$ cat src/rtl/uart_rx_fifo.sv
`default_nettype none
// ============================================================================
//  Module     : uart_rx_fifo
//  Description: UART receiver with a 2-flop input synchroniser, configurable
//               data width and stop bits, runtime parity selection and an
//               output FIFO that carries per-word frame/parity error flags.
//               The FIFO is drained through a valid/ready handshake.
//  Options    : `define UART_RX_MAJORITY_EN selects 3-sample majority voting
//               around each bit centre (decision one clock later).
//  Revision   : 1.0  initial release
// ============================================================================
module uart_rx_fifo #(
    parameter int CLKS_PER_BIT = 5208,
    parameter int DATA_BITS    = 8,
    parameter int STOP_BITS    = 1,
    parameter int FIFO_DEPTH   = 4
) (
    input  logic                          i_Clock,
    input  logic                          i_Rst_n,
    input  logic                          i_Enable,
    input  logic                          i_Rx_Serial,
    input  logic [1:0]                    i_Parity_Mode,
    output logic                          o_Rx_DV,
    input  logic                          i_Rx_Ready,
    output logic [DATA_BITS-1:0]          o_Rx_Byte,
    output logic                          o_Frame_Err,
    output logic                          o_Parity_Err,
    output logic                          o_Overrun,
    output logic                          o_Busy,
    output logic [$clog2(FIFO_DEPTH):0]   o_Fifo_Count
);

    // ------------------------------------------------------------------------
    // Derived constants
    // ------------------------------------------------------------------------
    localparam int c_CNT_W  = $clog2(CLKS_PER_BIT);
    localparam int c_IDX_W  = $clog2(DATA_BITS);
    localparam int c_PTR_W  = $clog2(FIFO_DEPTH);
    localparam int c_CNTF_W = c_PTR_W + 1;
    localparam int c_ENT_W  = DATA_BITS + 2;
    localparam int c_MID    = (CLKS_PER_BIT - 1) / 2;

    localparam logic [c_CNT_W-1:0]  c_LAST_CNT  = c_CNT_W'(CLKS_PER_BIT - 1);
    localparam logic [c_IDX_W-1:0]  c_LAST_IDX  = c_IDX_W'(DATA_BITS - 1);
    localparam logic                c_LAST_STOP = 1'(STOP_BITS - 1);
    localparam logic [c_CNTF_W-1:0] c_DEPTH     = c_CNTF_W'(FIFO_DEPTH);

    typedef enum logic [2:0] {
        S_IDLE      = 3'd0,
        S_START     = 3'd1,
        S_DATA      = 3'd2,
        S_PARITY    = 3'd3,
        S_STOP      = 3'd4,
        S_WAIT_IDLE = 3'd5
    } state_t;

    // ------------------------------------------------------------------------
    // Synchroniser: the serial line is asynchronous to i_Clock
    // ------------------------------------------------------------------------
    logic r_rx_meta;
    logic r_rx_s;

    // Two-flop synchroniser, idles high; unaffected by i_Enable
    always_ff @(posedge i_Clock or negedge i_Rst_n) begin
        if (!i_Rst_n) begin
            r_rx_meta <= 1'b1;
            r_rx_s    <= 1'b1;
        end else begin
            r_rx_meta <= i_Rx_Serial;
            r_rx_s    <= r_rx_meta;
        end
    end

    // ------------------------------------------------------------------------
    // Bit sampler. The decision point in START is the bit centre (or one
    // clock after it when voting); every later bit is one full period on.
    // ------------------------------------------------------------------------
    logic w_bit;

`ifdef UART_RX_MAJORITY_EN
    localparam logic [c_CNT_W-1:0] c_START_PT = c_CNT_W'(c_MID + 1);

    logic [1:0] r_hist;

    // Keep the two previous synchronised samples for the 3-way vote
    always_ff @(posedge i_Clock or negedge i_Rst_n) begin
        if (!i_Rst_n) begin
            r_hist <= 2'b11;
        end else begin
            r_hist <= {r_hist[0], r_rx_s};
        end
    end

    assign w_bit = (r_hist[1] & r_hist[0]) |
                   (r_hist[1] & r_rx_s)    |
                   (r_hist[0] & r_rx_s);
`else
    localparam logic [c_CNT_W-1:0] c_START_PT = c_CNT_W'(c_MID);

    assign w_bit = r_rx_s;
`endif

    // ------------------------------------------------------------------------
    // Receive FSM
    // ------------------------------------------------------------------------
    state_t                 r_state;
    logic [c_CNT_W-1:0]     r_cnt;
    logic [c_IDX_W-1:0]     r_idx;
    logic                   r_stop_idx;
    logic [DATA_BITS-1:0]   r_data;
    logic [1:0]             r_par_mode;
    logic                   r_perr;
    logic                   r_ferr;
    logic                   r_push;
    logic [c_ENT_W-1:0]     r_push_word;

    logic w_par_en;
    logic w_ferr_nxt;

    assign w_par_en   = (r_par_mode == 2'b01) || (r_par_mode == 2'b10);
    assign w_ferr_nxt = r_ferr | ~w_bit;

    // Frame decoder: start validation, data shift-in, parity, stop checks
    always_ff @(posedge i_Clock or negedge i_Rst_n) begin
        if (!i_Rst_n) begin
            r_state     <= S_IDLE;
            r_cnt       <= '0;
            r_idx       <= '0;
            r_stop_idx  <= 1'b0;
            r_data      <= '0;
            r_par_mode  <= 2'b00;
            r_perr      <= 1'b0;
            r_ferr      <= 1'b0;
            r_push      <= 1'b0;
            r_push_word <= '0;
        end else if (!i_Enable) begin
            r_state    <= S_IDLE;
            r_cnt      <= '0;
            r_idx      <= '0;
            r_stop_idx <= 1'b0;
            r_push     <= 1'b0;
        end else begin
            r_push <= 1'b0;
            case (r_state)
                S_IDLE: begin
                    r_cnt <= '0;
                    if (!r_rx_s) begin
                        r_state <= S_START;
                    end
                end

                S_START: begin
                    if (r_cnt == c_START_PT) begin
                        r_cnt <= '0;
                        if (!w_bit) begin
                            r_state    <= S_DATA;
                            r_par_mode <= i_Parity_Mode;
                            r_idx      <= '0;
                            r_stop_idx <= 1'b0;
                            r_perr     <= 1'b0;
                            r_ferr     <= 1'b0;
                        end else begin
                            // Line went back high: a glitch, not a start bit
                            r_state <= S_IDLE;
                        end
                    end else begin
                        r_cnt <= r_cnt + c_CNT_W'(1);
                    end
                end

                S_DATA: begin
                    if (r_cnt == c_LAST_CNT) begin
                        r_cnt  <= '0;
                        r_data <= {w_bit, r_data[DATA_BITS-1:1]};
                        if (r_idx == c_LAST_IDX) begin
                            r_idx   <= '0;
                            r_state <= w_par_en ? S_PARITY : S_STOP;
                        end else begin
                            r_idx <= r_idx + c_IDX_W'(1);
                        end
                    end else begin
                        r_cnt <= r_cnt + c_CNT_W'(1);
                    end
                end

                S_PARITY: begin
                    if (r_cnt == c_LAST_CNT) begin
                        r_cnt   <= '0;
                        // Even: XOR of data and parity must be 0; odd: 1
                        r_perr  <= (^r_data) ^ w_bit ^ (r_par_mode == 2'b10);
                        r_state <= S_STOP;
                    end else begin
                        r_cnt <= r_cnt + c_CNT_W'(1);
                    end
                end

                S_STOP: begin
                    if (r_cnt == c_LAST_CNT) begin
                        r_cnt  <= '0;
                        r_ferr <= w_ferr_nxt;
                        if (r_stop_idx == c_LAST_STOP) begin
                            r_push      <= 1'b1;
                            r_push_word <= {r_perr, w_ferr_nxt, r_data};
                            r_state     <= S_WAIT_IDLE;
                        end else begin
                            r_stop_idx <= r_stop_idx + 1'b1;
                        end
                    end else begin
                        r_cnt <= r_cnt + c_CNT_W'(1);
                    end
                end

                S_WAIT_IDLE: begin
                    // A held-low line (break) must not start another frame
                    if (r_rx_s) begin
                        r_state <= S_IDLE;
                    end
                end

                default: begin
                    r_state <= S_IDLE;
                end
            endcase
        end
    end

    // ------------------------------------------------------------------------
    // Output FIFO with registered head entry
    // ------------------------------------------------------------------------
    logic [c_ENT_W-1:0]  r_mem [FIFO_DEPTH];
    logic [c_PTR_W-1:0]  r_rd_ptr;
    logic [c_PTR_W-1:0]  r_wr_ptr;
    logic [c_CNTF_W-1:0] r_count;
    logic [c_ENT_W-1:0]  r_head;
    logic                r_dv;
    logic                r_overrun;

    logic                w_pop;
    logic                w_full;
    logic                w_wr_en;
    logic                w_drop;
    logic [c_CNTF_W-1:0] w_count_nxt;
    logic [c_PTR_W-1:0]  w_rd_nxt;
    logic [c_PTR_W-1:0]  w_wr_nxt;
    logic [c_ENT_W-1:0]  w_head_nxt;

    assign w_pop       = r_dv & i_Rx_Ready;
    assign w_full      = (r_count == c_DEPTH);
    assign w_wr_en     = r_push & (~w_full | w_pop);
    assign w_drop      = r_push & w_full & ~w_pop;
    assign w_count_nxt = r_count + c_CNTF_W'(w_wr_en) - c_CNTF_W'(w_pop);
    assign w_rd_nxt    = r_rd_ptr + c_PTR_W'(w_pop);
    assign w_wr_nxt    = r_wr_ptr + c_PTR_W'(w_wr_en);

    // Next head: bypass the incoming word when it lands in the head slot
    always_comb begin
        w_head_nxt = '0;
        if (w_count_nxt != '0) begin
            if (w_wr_en && (w_rd_nxt == r_wr_ptr)) begin
                w_head_nxt = r_push_word;
            end else begin
                w_head_nxt = r_mem[w_rd_nxt];
            end
        end
    end

    // Storage array; contents are only observed through the head register
    always_ff @(posedge i_Clock) begin
        if (i_Enable && w_wr_en) begin
            r_mem[r_wr_ptr] <= r_push_word;
        end
    end

    // Pointers, occupancy, head register and sticky overrun
    always_ff @(posedge i_Clock or negedge i_Rst_n) begin
        if (!i_Rst_n) begin
            r_rd_ptr  <= '0;
            r_wr_ptr  <= '0;
            r_count   <= '0;
            r_head    <= '0;
            r_dv      <= 1'b0;
            r_overrun <= 1'b0;
        end else if (!i_Enable) begin
            r_rd_ptr  <= '0;
            r_wr_ptr  <= '0;
            r_count   <= '0;
            r_head    <= '0;
            r_dv      <= 1'b0;
            r_overrun <= 1'b0;
        end else begin
            r_rd_ptr <= w_rd_nxt;
            r_wr_ptr <= w_wr_nxt;
            r_count  <= w_count_nxt;
            r_head   <= w_head_nxt;
            r_dv     <= (w_count_nxt != '0);
            if (w_drop) begin
                r_overrun <= 1'b1;
            end
        end
    end

    assign o_Rx_DV      = r_dv;
    assign o_Rx_Byte    = r_head[DATA_BITS-1:0];
    assign o_Frame_Err  = r_head[DATA_BITS];
    assign o_Parity_Err = r_head[DATA_BITS+1];
    assign o_Overrun    = r_overrun;
    assign o_Busy       = (r_state != S_IDLE);
    assign o_Fifo_Count = r_count;

endmodule
`default_nettype wire
$ cat config.mk
export PLATFORM = ihp-sg13g2
export DESIGN_NAME = uart_rx_fifo
export DESIGN_NICKNAME = d
export VERILOG_FILES = /design/src/rtl/uart_rx_fifo.sv
export SDC_FILE = /design/constraint.sdc
export NUM_CORES = 1
export LEC_CHECK = 0
export ABC_AREA = 0
export BUFFER_PORTS_ARGS = -buffer_cell sg13g2_buf_2
export CAP_MARGIN = 10
export CORE_UTILIZATION = 50
export DETAILED_ROUTE_END_ITERATION = 8
export PLACE_DENSITY = 0.74
export RECOVER_POWER = 25
export SLEW_MARGIN = 20
export SYNTH_ARGS = -nofsm -noshare
export SYNTH_HDL_FRONTEND = slang
export SYNTH_SLANG_ARGS = --single-unit
$ cat constraint.sdc
create_clock -name i_Clock -period 1.6 [get_ports i_Clock]
set_clock_uncertainty 0.05 [all_clocks]
set_input_delay 0.24 -clock i_Clock [delete_from_list [all_inputs] [get_ports i_Clock]]
set_output_delay 0.24 -clock i_Clock [all_outputs]
set_load 0.03 [all_outputs]
==> reports/results.ini, run 1 <==
[run_status]
outcome = complete, but fails checks
failing_checks = max-fanout violations

[min_path]
min-delay-start = i_Rx_Serial
min_to = r_rx_meta
hold-path-cell-count = 2
hold_path.class = input port to flip-flop

[yosys]
syn_inst = 556
yosys.cell_types.count = 33
ys.flop_type = sg13g2_dfrbpq_1
post_synth.cell_area_avg_um2 = 18.63
netlist_area_mm2 = 0.01036
ys_ff_latch = 103
synth_seq_area_share_pct = 48.71
yosysWarningCount = 1

[worst_setup_path]
cp_num_cells = 6
worstPathCellList = xnor2_1, or4_1, nand4_1, buf_1, a221oi_1, nor2b_1
critPathMaxFanout = 8
setup.worst_path.start_class = flip-flop
cpMaxStageDelayCell = sg13g2_dfrbpq_1
critical_path.n_buffers_inverters = 1
cpPeakStageDelay_ns = 0.25
worst_setup_path_end_kind = flip-flop
r2r_start = r_wr_ptr[1]
critical_path_required_ns = 1.73
arrival_ns = 1.57
ff2ff_setup_slack_ns = 0.16
cp_top_family = simple AND/OR/NAND/NOR gates
timing.rr.end = r_head[5]
reg2reg_depth = 6
timing.setup.critical_path_class = flip-flop to flip-flop

[sta]
achievable-frequency_mhz = 693.2
tightestPinTransition_ns = 0.2380
timing_hold_violations_final = 0
rsz0062_at_grt = no
drv_fanout = 1
post-route-worst-setup-slack_ns = 0.1573
hold-worst-slack_ns = 0.01214
report.final.setup_viol = 0
period_share_pct = 90.17
finalWorstPathRequiredPeriod_ns = 1.443
maxSlewViolCount = 0
fin_tns_setup_ns = 0
max_slew_headroom_at_the_worst_pin_pct = 90.51

[grt]
grt_first_pass_wirelength_um = 27680
grt_antenna_before_repair = 0
grt-ovfl-total = 0
maximum_number_of_pins_on_one_net_before_global_route_repair = 17
grt_pass1_vias = 4421
grt_use_total_pct = 7.379

[routing]
detailroute.via_count = 4315
detail_route.iter0.violations = 219
wirelength_metal2_um = 8557
firstDrtPassIters = 4
metal4RoutedLength_um = 647
postRouteAntennaNets = 0
drc_errors = 0
metal3WireLength_um = 7411
via_per_inst = 6.421
wl_um = 16620
wl_per_cell_um = 24.72

[floorplan]
placementRows = 37
floorplan.tapcells = 0
floorplan.initialDensity_pct = 51.61
die-width_um = 178.9
dieHeight_um = 178.9
core_mm2 = 0.02007
floorplan.die_area_mm2 = 0.03202
ios = 23

[clocking]
h-tree-depth = 4
clock-root-buffer = sg13g2_buf_8
path_clk_slew_ns = 0.03
cts.hold.buffers_added = 0
tritoncts_clock_tree = done
clock_path_buffers = 2
worst_skew_pair.late_latency_ns = 0.31
cts_inserted_buffers = 17
clock_sink_count = 103

[placement]
portBuffers = 22
dpl.hpwl_um = 12640
detailedPlace.worstSlack_ns = 0.06048
gp_congestion = 0.4607

[final_layout]
n_antenna_cell = 0
area_delta_synth_final_pct = 13.71
layout_common_cells = sg13g2_mux2_1, sg13g2_dfrbpq_1, sg13g2_buf_1
finish.utilization_pct = 58.69
final_net_count = 672
drive_above_1_share_pct = 7.887

[power]
maximum_ir_drop_on_the_vdd_rail_mv = 14.14
p_per_area_mw_per_mm2 = 537.4
p_leak_nw = 589.8

[run]
max_capacitance_violation_count = 0

==> cell usage after synthesis, types with 2 or more instances <==
| cell | n | area [um^2] |
|---|---|---|
| sg13g2_dfrbpq_1 | 103 | 5046 |
| sg13g2_mux2_1 | 103 | 1869 |
| sg13g2_nor3_1 | 40 | 362.9 |
| sg13g2_buf_1 | 29 | 210.5 |
| sg13g2_nor2_1 | 27 | 196.0 |
| sg13g2_or2_1 | 24 | 217.7 |
| sg13g2_o21ai_1 | 23 | 208.7 |
| sg13g2_nand2_1 | 21 | 152.4 |
| sg13g2_nand4_1 | 19 | 206.8 |
| sg13g2_xnor2_1 | 19 | 275.8 |
| sg13g2_nor2b_1 | 18 | 163.3 |
| sg13g2_a21oi_1 | 15 | 136.1 |
| sg13g2_and2_1 | 15 | 136.1 |
| sg13g2_buf_2 | 14 | 127.0 |
| sg13g2_a221oi_1 | 12 | 174.2 |
| sg13g2_a22oi_1 | 12 | 130.2 |
| sg13g2_inv_1 | 12 | 65.32 |
| sg13g2_xor2_1 | 9 | 130.6 |
| sg13g2_nand2b_1 | 7 | 63.50 |
| sg13g2_nand3_1 | 7 | 63.50 |
| sg13g2_and4_1 | 4 | 58.06 |
| sg13g2_nor4_2 | 4 | 87.09 |
| sg13g2_buf_8 | 3 | 70.76 |
| sg13g2_nand3b_1 | 3 | 38.10 |
| sg13g2_a21oi_2 | 2 | 29.03 |
| sg13g2_and3_1 | 2 | 25.40 |
| sg13g2_buf_4 | 2 | 29.03 |
| sg13g2_or3_1 | 2 | 25.40 |
==> worst max-delay path by stage <==
stage,startpoint,endpoint
final,r_wr_ptr[1],r_head[5]
after global routing,r_cnt[0],r_push_word[0]
after CTS,r_cnt[0],r_push_word[0]
after detailed placement,i_Rx_Ready,r_head[5]
after global placement,i_Rx_Ready,r_head[1]
after floorplan,o_Fifo_Count[0],r_mem[0][0]
==> power breakdown <==
group          switching (mW)  internal, mW
Sequential             0.0504          3.56
Clock                   0.765          1.51
Combinational           0.274         0.165
==> kinds of logic (layout without fill, tap and decap cells) <==
| kind of cell | after synthesis | after routing | share of synthesized area [%] |
|---|---|---|---|
| buf+inv | 60 | 137 | 4.851 |
| mux | 103 | 103 | 18.04 |
| other cells | 1 | 40 | 0.07006 |
| flops | 103 | 103 | 48.71 |
| compound gates | 65 | 65 | 6.668 |
| simple gates | 196 | 196 | 17.74 |
| xor+xnor | 28 | 28 | 3.923 |
==> metrics by stage <==
stage	power, mW	instances	cell area (um^2)
final	6.330	672	11780
after global routing	6.529	672	11780
after CTS	6.367	669	11770
after detailed placement	4.075	643	10970
after global placement	4.060	643	10970
after floorplan	3.956	595	10640
==> layer usage <==
metal   part of all wire (%)  vias up  track usage [%]
Metal2                    52     1956            18.36
Metal5                     0        -                0
Metal4                   3.9        0           0.2251
Metal3                    45      123            11.64
Metal1                     -     2236                -
==> cell type report <==
type                       instances  area (um^2)
tie                               40        290.3
timing repair buffer              99        776.6
multi-input combinational        392         4805
fill                            1017         8292
sequential                       103         5046
clock inverter                     9        48.99
clock buffer                      17        749.3
inverter                          12        65.32
==> what timing repair did <==
| action | 4_1_cts | 5_1_grt |
|---|---|---|
| resized for setup | 0 | 1 |
| hold endpoints to repair | 0 | 0 |
| setup endpoints to repair | 0 | 12 |
| setup buffers | 0 | 3 |
==> state kept, by name, summed over array words and instances (netlist names), 3 cells and up <==
register      cells
r_cnt            13
o_Fifo_Count      3
r_idx             3
r_push_word      10
r_data            8
r_state           3
r_mem            40
r_head           10
Power figures use the tool's default switching activity.
==> inputs of run 2 (changes only) <==
- CELL_PAD_IN_SITES_DETAIL_PLACEMENT: default -> 0
- CELL_PAD_IN_SITES_GLOBAL_PLACEMENT: default -> 1
- PLACE_DENSITY: 0.74 -> 0.85
==> run 2 against run 1 <==
  * The flow still finishes with violations (max-fanout violations)
  * Largest cell class unchanged
  * Core utilization increased by 0.24 points
  * Non-clock buffer count increased by 1
  * Critical endpoint is now r_data[4]
  * Total power decreased by 0.37%
  * Critical path type unchanged
  * Die area unchanged
==> reports/results.ini, run 2 (same netlist as run 1, synthesis figures left out) <==
[clocking]
worst_skew_pair.late_latency_ns = 0.30  ; about the same
clock_path_buffers = 2  ; unchanged
tritoncts_clock_tree = done
clock-root-buffer = sg13g2_buf_8
path_clk_slew_ns = 0.03  ; about the same
number_of_buffers_added_for_setup_after_cts = 0  ; unchanged
cts_inserted_buffers = 17  ; unchanged
clock_sink_count = 103  ; unchanged
h-tree-depth = 4  ; unchanged

[floorplan]
floorplan.tapcells = 0  ; unchanged
floorplan.initialDensity_pct = 51.61  ; unchanged
floorplan.die_area_mm2 = 0.03202  ; unchanged
die-width_um = 178.9  ; unchanged
ios = 23  ; unchanged
placementRows = 37  ; unchanged
dieHeight_um = 178.9  ; unchanged
core_mm2 = 0.02007  ; unchanged

[final_layout]
final_net_count = 673  ; +0.15%
layout_common_cells = sg13g2_mux2_1, sg13g2_dfrbpq_1, sg13g2_buf_1
area_delta_synth_final_pct = 14.17
drive_above_1_share_pct = 8.470  ; +0.58 points
largest_register_ffs = 40  ; unchanged
top_regs = r_mem x40, r_cnt x13
registers.top_by_ff_count = r_mem
n_antenna_cell = 0  ; unchanged

[sta]
finalWorstPathRequiredPeriod_ns = 1.483  ; +0.04040 ns
max_slew_headroom_at_the_worst_pin_pct = 85.14  ; -5.4 points
period_share_pct = 92.69  ; +2.5 points
drv_fanout = 1  ; unchanged
post-route-worst-setup-slack_ns = 0.1169  ; -0.04040 ns
achievable-frequency_mhz = 674.3  ; -2.7%
rsz0062_at_grt = no
maxSlewViolCount = 0  ; unchanged
tightestPinTransition_ns = 0.3725  ; +0.1345 ns
timing_hold_violations_final = 0  ; unchanged
report.final.setup_viol = 0  ; unchanged
fin_tns_setup_ns = 0  ; unchanged

[routing]
drc_errors = 0  ; unchanged
wl_um = 16860  ; +1.5%
postRouteAntennaNets = 0  ; unchanged
firstDrtPassIters = 4  ; unchanged
wl_per_cell_um = 25.05  ; +1.3%
detail_route.iter0.violations = 175  ; -20%
detailroute.via_count = 4233  ; -1.9%
via_per_inst = 6.290  ; -2.0%

[grt]
grt_pass1_vias = 4339  ; -1.9%
maximum_number_of_pins_on_one_net_before_global_route_repair = 17  ; unchanged
grt_use_total_pct = 7.410  ; +0.031 points
grt_antenna_before_repair = 0  ; unchanged
grt_first_pass_wirelength_um = 27710  ; +0.10%
grt-ovfl-total = 0  ; unchanged

[placement]
portBuffers = 22  ; unchanged
detailedPlace.worstSlack_ns = 0.01354  ; -0.04694 ns
dpl.hpwl_um = 12950  ; +2.4%
gp_congestion = 0.4599  ; -0.17%

[run_status]
outcome = complete, but fails checks
failing_checks = max-fanout violations

[run]
max_capacitance_violation_count = 0  ; unchanged

[worst_setup_path]
worst_setup_path_end_kind = flip-flop
setup.worst_path.start_class = flip-flop
arrival_ns = 1.61  ; +0.04 ns
timing.setup.critical_path_class = flip-flop to flip-flop
critPathMaxFanout = 8  ; unchanged
critical_path_required_ns = 1.73  ; about the same

[power]
power_switching_mw = 1.063  ; -2.5%
maximum_ir_drop_on_the_vdd_rail_mv = 6.793  ; -52%
seq_power_share_pct = 57.2  ; +0.2 points
p_leak_nw = 581.8  ; -1.4%
clkPwrFrac_pct = 35.7  ; -0.3 points
cell_internal_pwr_mw = 5.243  ; about the same
p_per_area_mw_per_mm2 = 533.2  ; -0.77%
netSwitchingFraction_pct = 16.85  ; -0.37 points
share_comb_of_total_power_pct = 7.2  ; +0.3 points

[min_path]
hold_path.class = input port to flip-flop

[run 2: final cells by class]
cell class | instances | area (um^2)
fillers | 1038 | 8245
flip-flops and latches | 103 | 5046
multi-input cells | 392 | 4805
repair buffers | 100 | 823.7
clock buffers | 17 | 749.3
tie cells | 40 | 290.3
inverters | 12 | 65.32
clock inverters | 9 | 48.99
[run 2: final timing paths]
kind / from / end / slack [ns] / cells after the start
hold / removal: i_Parity_Mode[0] / r_par_mode[0] / 0.09 / 2
min in group asynchronous: i_Rst_n / o_Rx_DV / 0.26 / 1
hold reg to reg: r_rx_meta / r_rx_s / 0.14 / 0
setup / recovery: r_cnt[0] / r_data[4] / 0.12 / 6
max in group asynchronous: i_Rst_n / r_data[5] / 0.78 / 3
setup reg to reg: r_cnt[0] / r_data[4] / 0.12 / 6
[run 2: worst max-delay path: stages (launching register included)]
cell and delay [ns]:
sg13g2_dfrbpq_1 0.24, sg13g2_nand3_1 0.18, sg13g2_buf_1 0.13, sg13g2_nor3_1 0.14, sg13g2_and4_1 0.26, sg13g2_buf_2 0.18, sg13g2_mux2_1 0.19
[run 2: layer usage]
metal / track usage [%] / wire (um) / vias to the layer above
Metal5: 0 / 0 / -
Metal1: - / - / 2243
Metal3: 11.23 / 7143 / 86
Metal4: 0.02814 / 351 / 0
Metal2: 19.22 / 9367 / 1904
[run 2: power by group through the flow]
stage	clock, mW	combinational (mW)	sequential, mW
6_report	2.25	0.453	3.61
5_1_grt	2.39	0.507	3.61
4_1_cts	2.29	0.449	3.60
3_5_place_dp	0	0.444	3.64
3_3_place_gp	0	0.438	3.63
2_1_floorplan	0	0.344	3.61
[run 2: through the flow]
stage	hold slack [ns]	util (%)	cell area, um^2	std cells	total power, mW
detailed placement	0.1353	54.87	11010	646	4.080
CTS	0.07904	58.93	11830	673	6.347
global route	0.07810	58.93	11830	673	6.505
finish	0.08797	58.93	11830	673	6.307
floorplan	0.1336	-	10640	595	3.956
global placement	0.1351	54.87	11010	646	4.072
[run 2: what timing repair did]
| item | 4_1_cts | 5_1_grt |
|---|---|---|
| setup endpoints to repair | 0 | 6 |
| hold buffers | 1 | 0 |
| endpoints found under the hold margin | 1 | 0 |
| resized for setup | 0 | 2 |
==> inputs of run 3 (changes only) <==
- PLACE_DENSITY: 0.85 -> 0.84
==> run 3 against run 2 <==
  * The flow still finishes with violations (max-fanout violations)
  * Clock-buffer cell count stayed put
  * Cell count fell by 0.59%
  * Register-to-register slack about the same
  * Sequential share of layout area up 0.15 points
  * Die area did not move
  * Routed wire length shrank 1.7%
  * Global-route usage shrank 0.18 points
  * Hold slack about the same
  * Core utilization fell by 0.21 points
  * Clock power is essentially flat
  * First-iteration DRC count increased by 16%
  * Critical endpoint is now r_push_word[4]
  * Largest power group unchanged
  * Highest routed layer unchanged
==> reports/results.ini, run 3 (same netlist as run 1, synthesis figures left out) <==
[run_status]
outcome = complete, but fails checks
failing_checks = max-fanout violations

[clocking]
number_of_buffers_added_for_setup_after_cts = 0  ; unchanged
tritoncts_clock_tree = done
path_clk_slew_ns = 0.03  ; about the same
clock_path_buffers = 2  ; unchanged
clock_sink_count = 103  ; unchanged
h-tree-depth = 4  ; unchanged
cts_inserted_buffers = 17  ; unchanged
clock-root-buffer = sg13g2_buf_8
ctsResizeCount = 0  ; unchanged
worst_skew_pair.late_latency_ns = 0.30  ; about the same

[grt]
grt_pass1_vias = 4311  ; -0.65%
grt_use_total_pct = 7.233  ; -0.18 points
grt-ovfl-total = 0  ; unchanged
grt_first_pass_wirelength_um = 27210  ; -1.8%
grt_antenna_before_repair = 0  ; unchanged
maximum_number_of_pins_on_one_net_before_global_route_repair = 17  ; unchanged

[routing]
wl_um = 16570  ; -1.7%
via_per_inst = 6.345  ; +0.88%
wl_per_cell_um = 24.77  ; -1.1%
detail_route.iter0.violations = 203  ; +16%
detailroute.via_count = 4245  ; +0.28%
firstDrtPassIters = 4  ; unchanged
drc_errors = 0  ; unchanged
postRouteAntennaNets = 0  ; unchanged

[final_layout]
drive_above_1_share_pct = 8.221  ; -0.25 points
largest_register_ffs = 40  ; unchanged
top_regs = r_mem x40, r_cnt x13
fin_area_mm2 = 0.01179  ; -0.35%
layout_common_cells = sg13g2_mux2_1, sg13g2_dfrbpq_1, sg13g2_buf_1
final_net_count = 669  ; -0.59%
n_antenna_cell = 0  ; unchanged
finish.cell_count_without_fillers = 669  ; -0.59%
registers.top_by_ff_count = r_mem
filler_cell_count = 1030  ; -0.77%
area_delta_synth_final_pct = 13.76
finish.utilization_pct = 58.72  ; -0.21 points

[sta]
timing_hold_violations_final = 0  ; unchanged
maxSlewViolCount = 0  ; unchanged
report.final.setup_viol = 0  ; unchanged
hold-worst-slack_ns = 0.08812  ; +0.0001507 ns
fin_tns_setup_ns = 0  ; unchanged
drv_fanout = 1  ; unchanged
max_slew_headroom_at_the_worst_pin_pct = 88.76  ; +3.6 points
period_share_pct = 92.64  ; about the same
rsz0062_at_grt = no
post-route-worst-setup-slack_ns = 0.1178  ; +0.0008730 ns
finalWorstPathRequiredPeriod_ns = 1.482  ; -0.0008730 ns
tightestPinTransition_ns = 0.2819  ; -0.09063 ns
achievable-frequency_mhz = 674.7  ; about the same

[worst_setup_path]
setup.worst_path.start_class = flip-flop
arrival_ns = 1.60  ; about the same
worst_setup_path_end_kind = flip-flop
critical_path_required_ns = 1.72  ; about the same
critPathMaxFanout = 8  ; unchanged
timing.setup.critical_path_class = flip-flop to flip-flop

[power]
cell_internal_pwr_mw = 5.244  ; about the same
seq_power_share_pct = 57.1  ; about the same
share_comb_of_total_power_pct = 7.1  ; about the same
netSwitchingFraction_pct = 17.07  ; +0.21 points
totalPowerFinal_mw = 6.323  ; +0.26%
maximum_ir_drop_on_the_vdd_rail_mv = 5.338  ; -21%
clkPwrFrac_pct = 35.8  ; about the same
p_leak_nw = 586.7  ; +0.85%
power_switching_mw = 1.079  ; +1.5%
p_per_area_mw_per_mm2 = 536.5  ; +0.62%

[placement]
detailedPlace.worstSlack_ns = 0.1189  ; +0.1054 ns
portBuffers = 22  ; unchanged
dp_cells = 642  ; -0.62%
dpl.hpwl_um = 12750  ; -1.5%
gp_congestion = 0.4596  ; about the same
placement.cell_area_mm2 = 0.01098  ; -0.33%

[floorplan]
die-width_um = 178.9  ; unchanged
placementRows = 37  ; unchanged
dieHeight_um = 178.9  ; unchanged
ios = 23  ; unchanged
core_mm2 = 0.02007  ; unchanged
floorplan.tapcells = 0  ; unchanged
floorplan.die_area_mm2 = 0.03202  ; unchanged
floorplan.initialDensity_pct = 51.61  ; unchanged

[run]
max_capacitance_violation_count = 0  ; unchanged

[min_path]
hold_path.class = input port to flip-flop

-- run 3: changes by cell type in the layout (fill, tap and decap cells not counted) --
cell / previous run / this run
sg13g2_buf_8: 3 / 2
sg13g2_buf_2: 31 / 29
sg13g2_buf_4: 0 / 1
sg13g2_buf_1: 66 / 64
-- run 3: area by class of cell --
cell class	instances	area [um^2]	share of cell area (%)
clock buffer	17	749.3	6.358
clock inverter	9	48.99	0.4156
inverter	12	65.32	0.5542
multi-input combinational	392	4805	40.76
sequential	103	5046	42.81
tie	40	290.3	2.463
timing repair buffer	96	782.0	6.635
-- run 3: final timing paths --
check                                 startpoint              to  cells after the start  slack, ns
worst max-delay path                    r_cnt[2]  r_push_word[4]                      6       0.12
worst min register to register         r_rx_meta          r_rx_s                      0       0.15
worst max register to register          r_cnt[2]  r_push_word[4]                      6       0.12
min in group asynchronous                i_Rst_n        r_cnt[9]                      1       0.16
worst min-delay path            i_Parity_Mode[0]   r_par_mode[0]                      2       0.09
max in group asynchronous                i_Rst_n          r_rx_s                      3       0.79
-- run 3: timing repair --
| item | CTS | global route |
|---|---|---|
| endpoints found under the hold margin | 1 | 0 |
| endpoints found under the setup margin | 0 | 0 |
| hold buffers | 1 | 0 |
-- run 3: power groups by stage --
stage,clock network (mW),logic (mW),registers [mW]
after floorplan,0,0.344,3.61
after global placement,0,0.434,3.64
after detailed placement,0,0.444,3.64
after CTS,2.30,0.451,3.61
after global routing,2.39,0.502,3.62
final,2.26,0.451,3.61
-- run 3: routing by layer --
metal	part of all wire [%]	wire length [um]	vias to the layer above	GRT usage, %
Metal1	-	-	2222	-
Metal2	53	8755	1906	18.43
Metal3	44	7235	117	11.23
Metal4	3.5	584	0	0.01407
Metal5	0	0	-	0
-- run 3: worst max-delay path, stage by stage (launching register included) --
cell,delay [ns]
sg13g2_dfrbpq_1,0.23
sg13g2_nand3_1,0.14
sg13g2_nor4_2,0.27
sg13g2_nand4_1,0.18
sg13g2_buf_2,0.14
sg13g2_buf_1,0.18
sg13g2_mux2_1,0.17
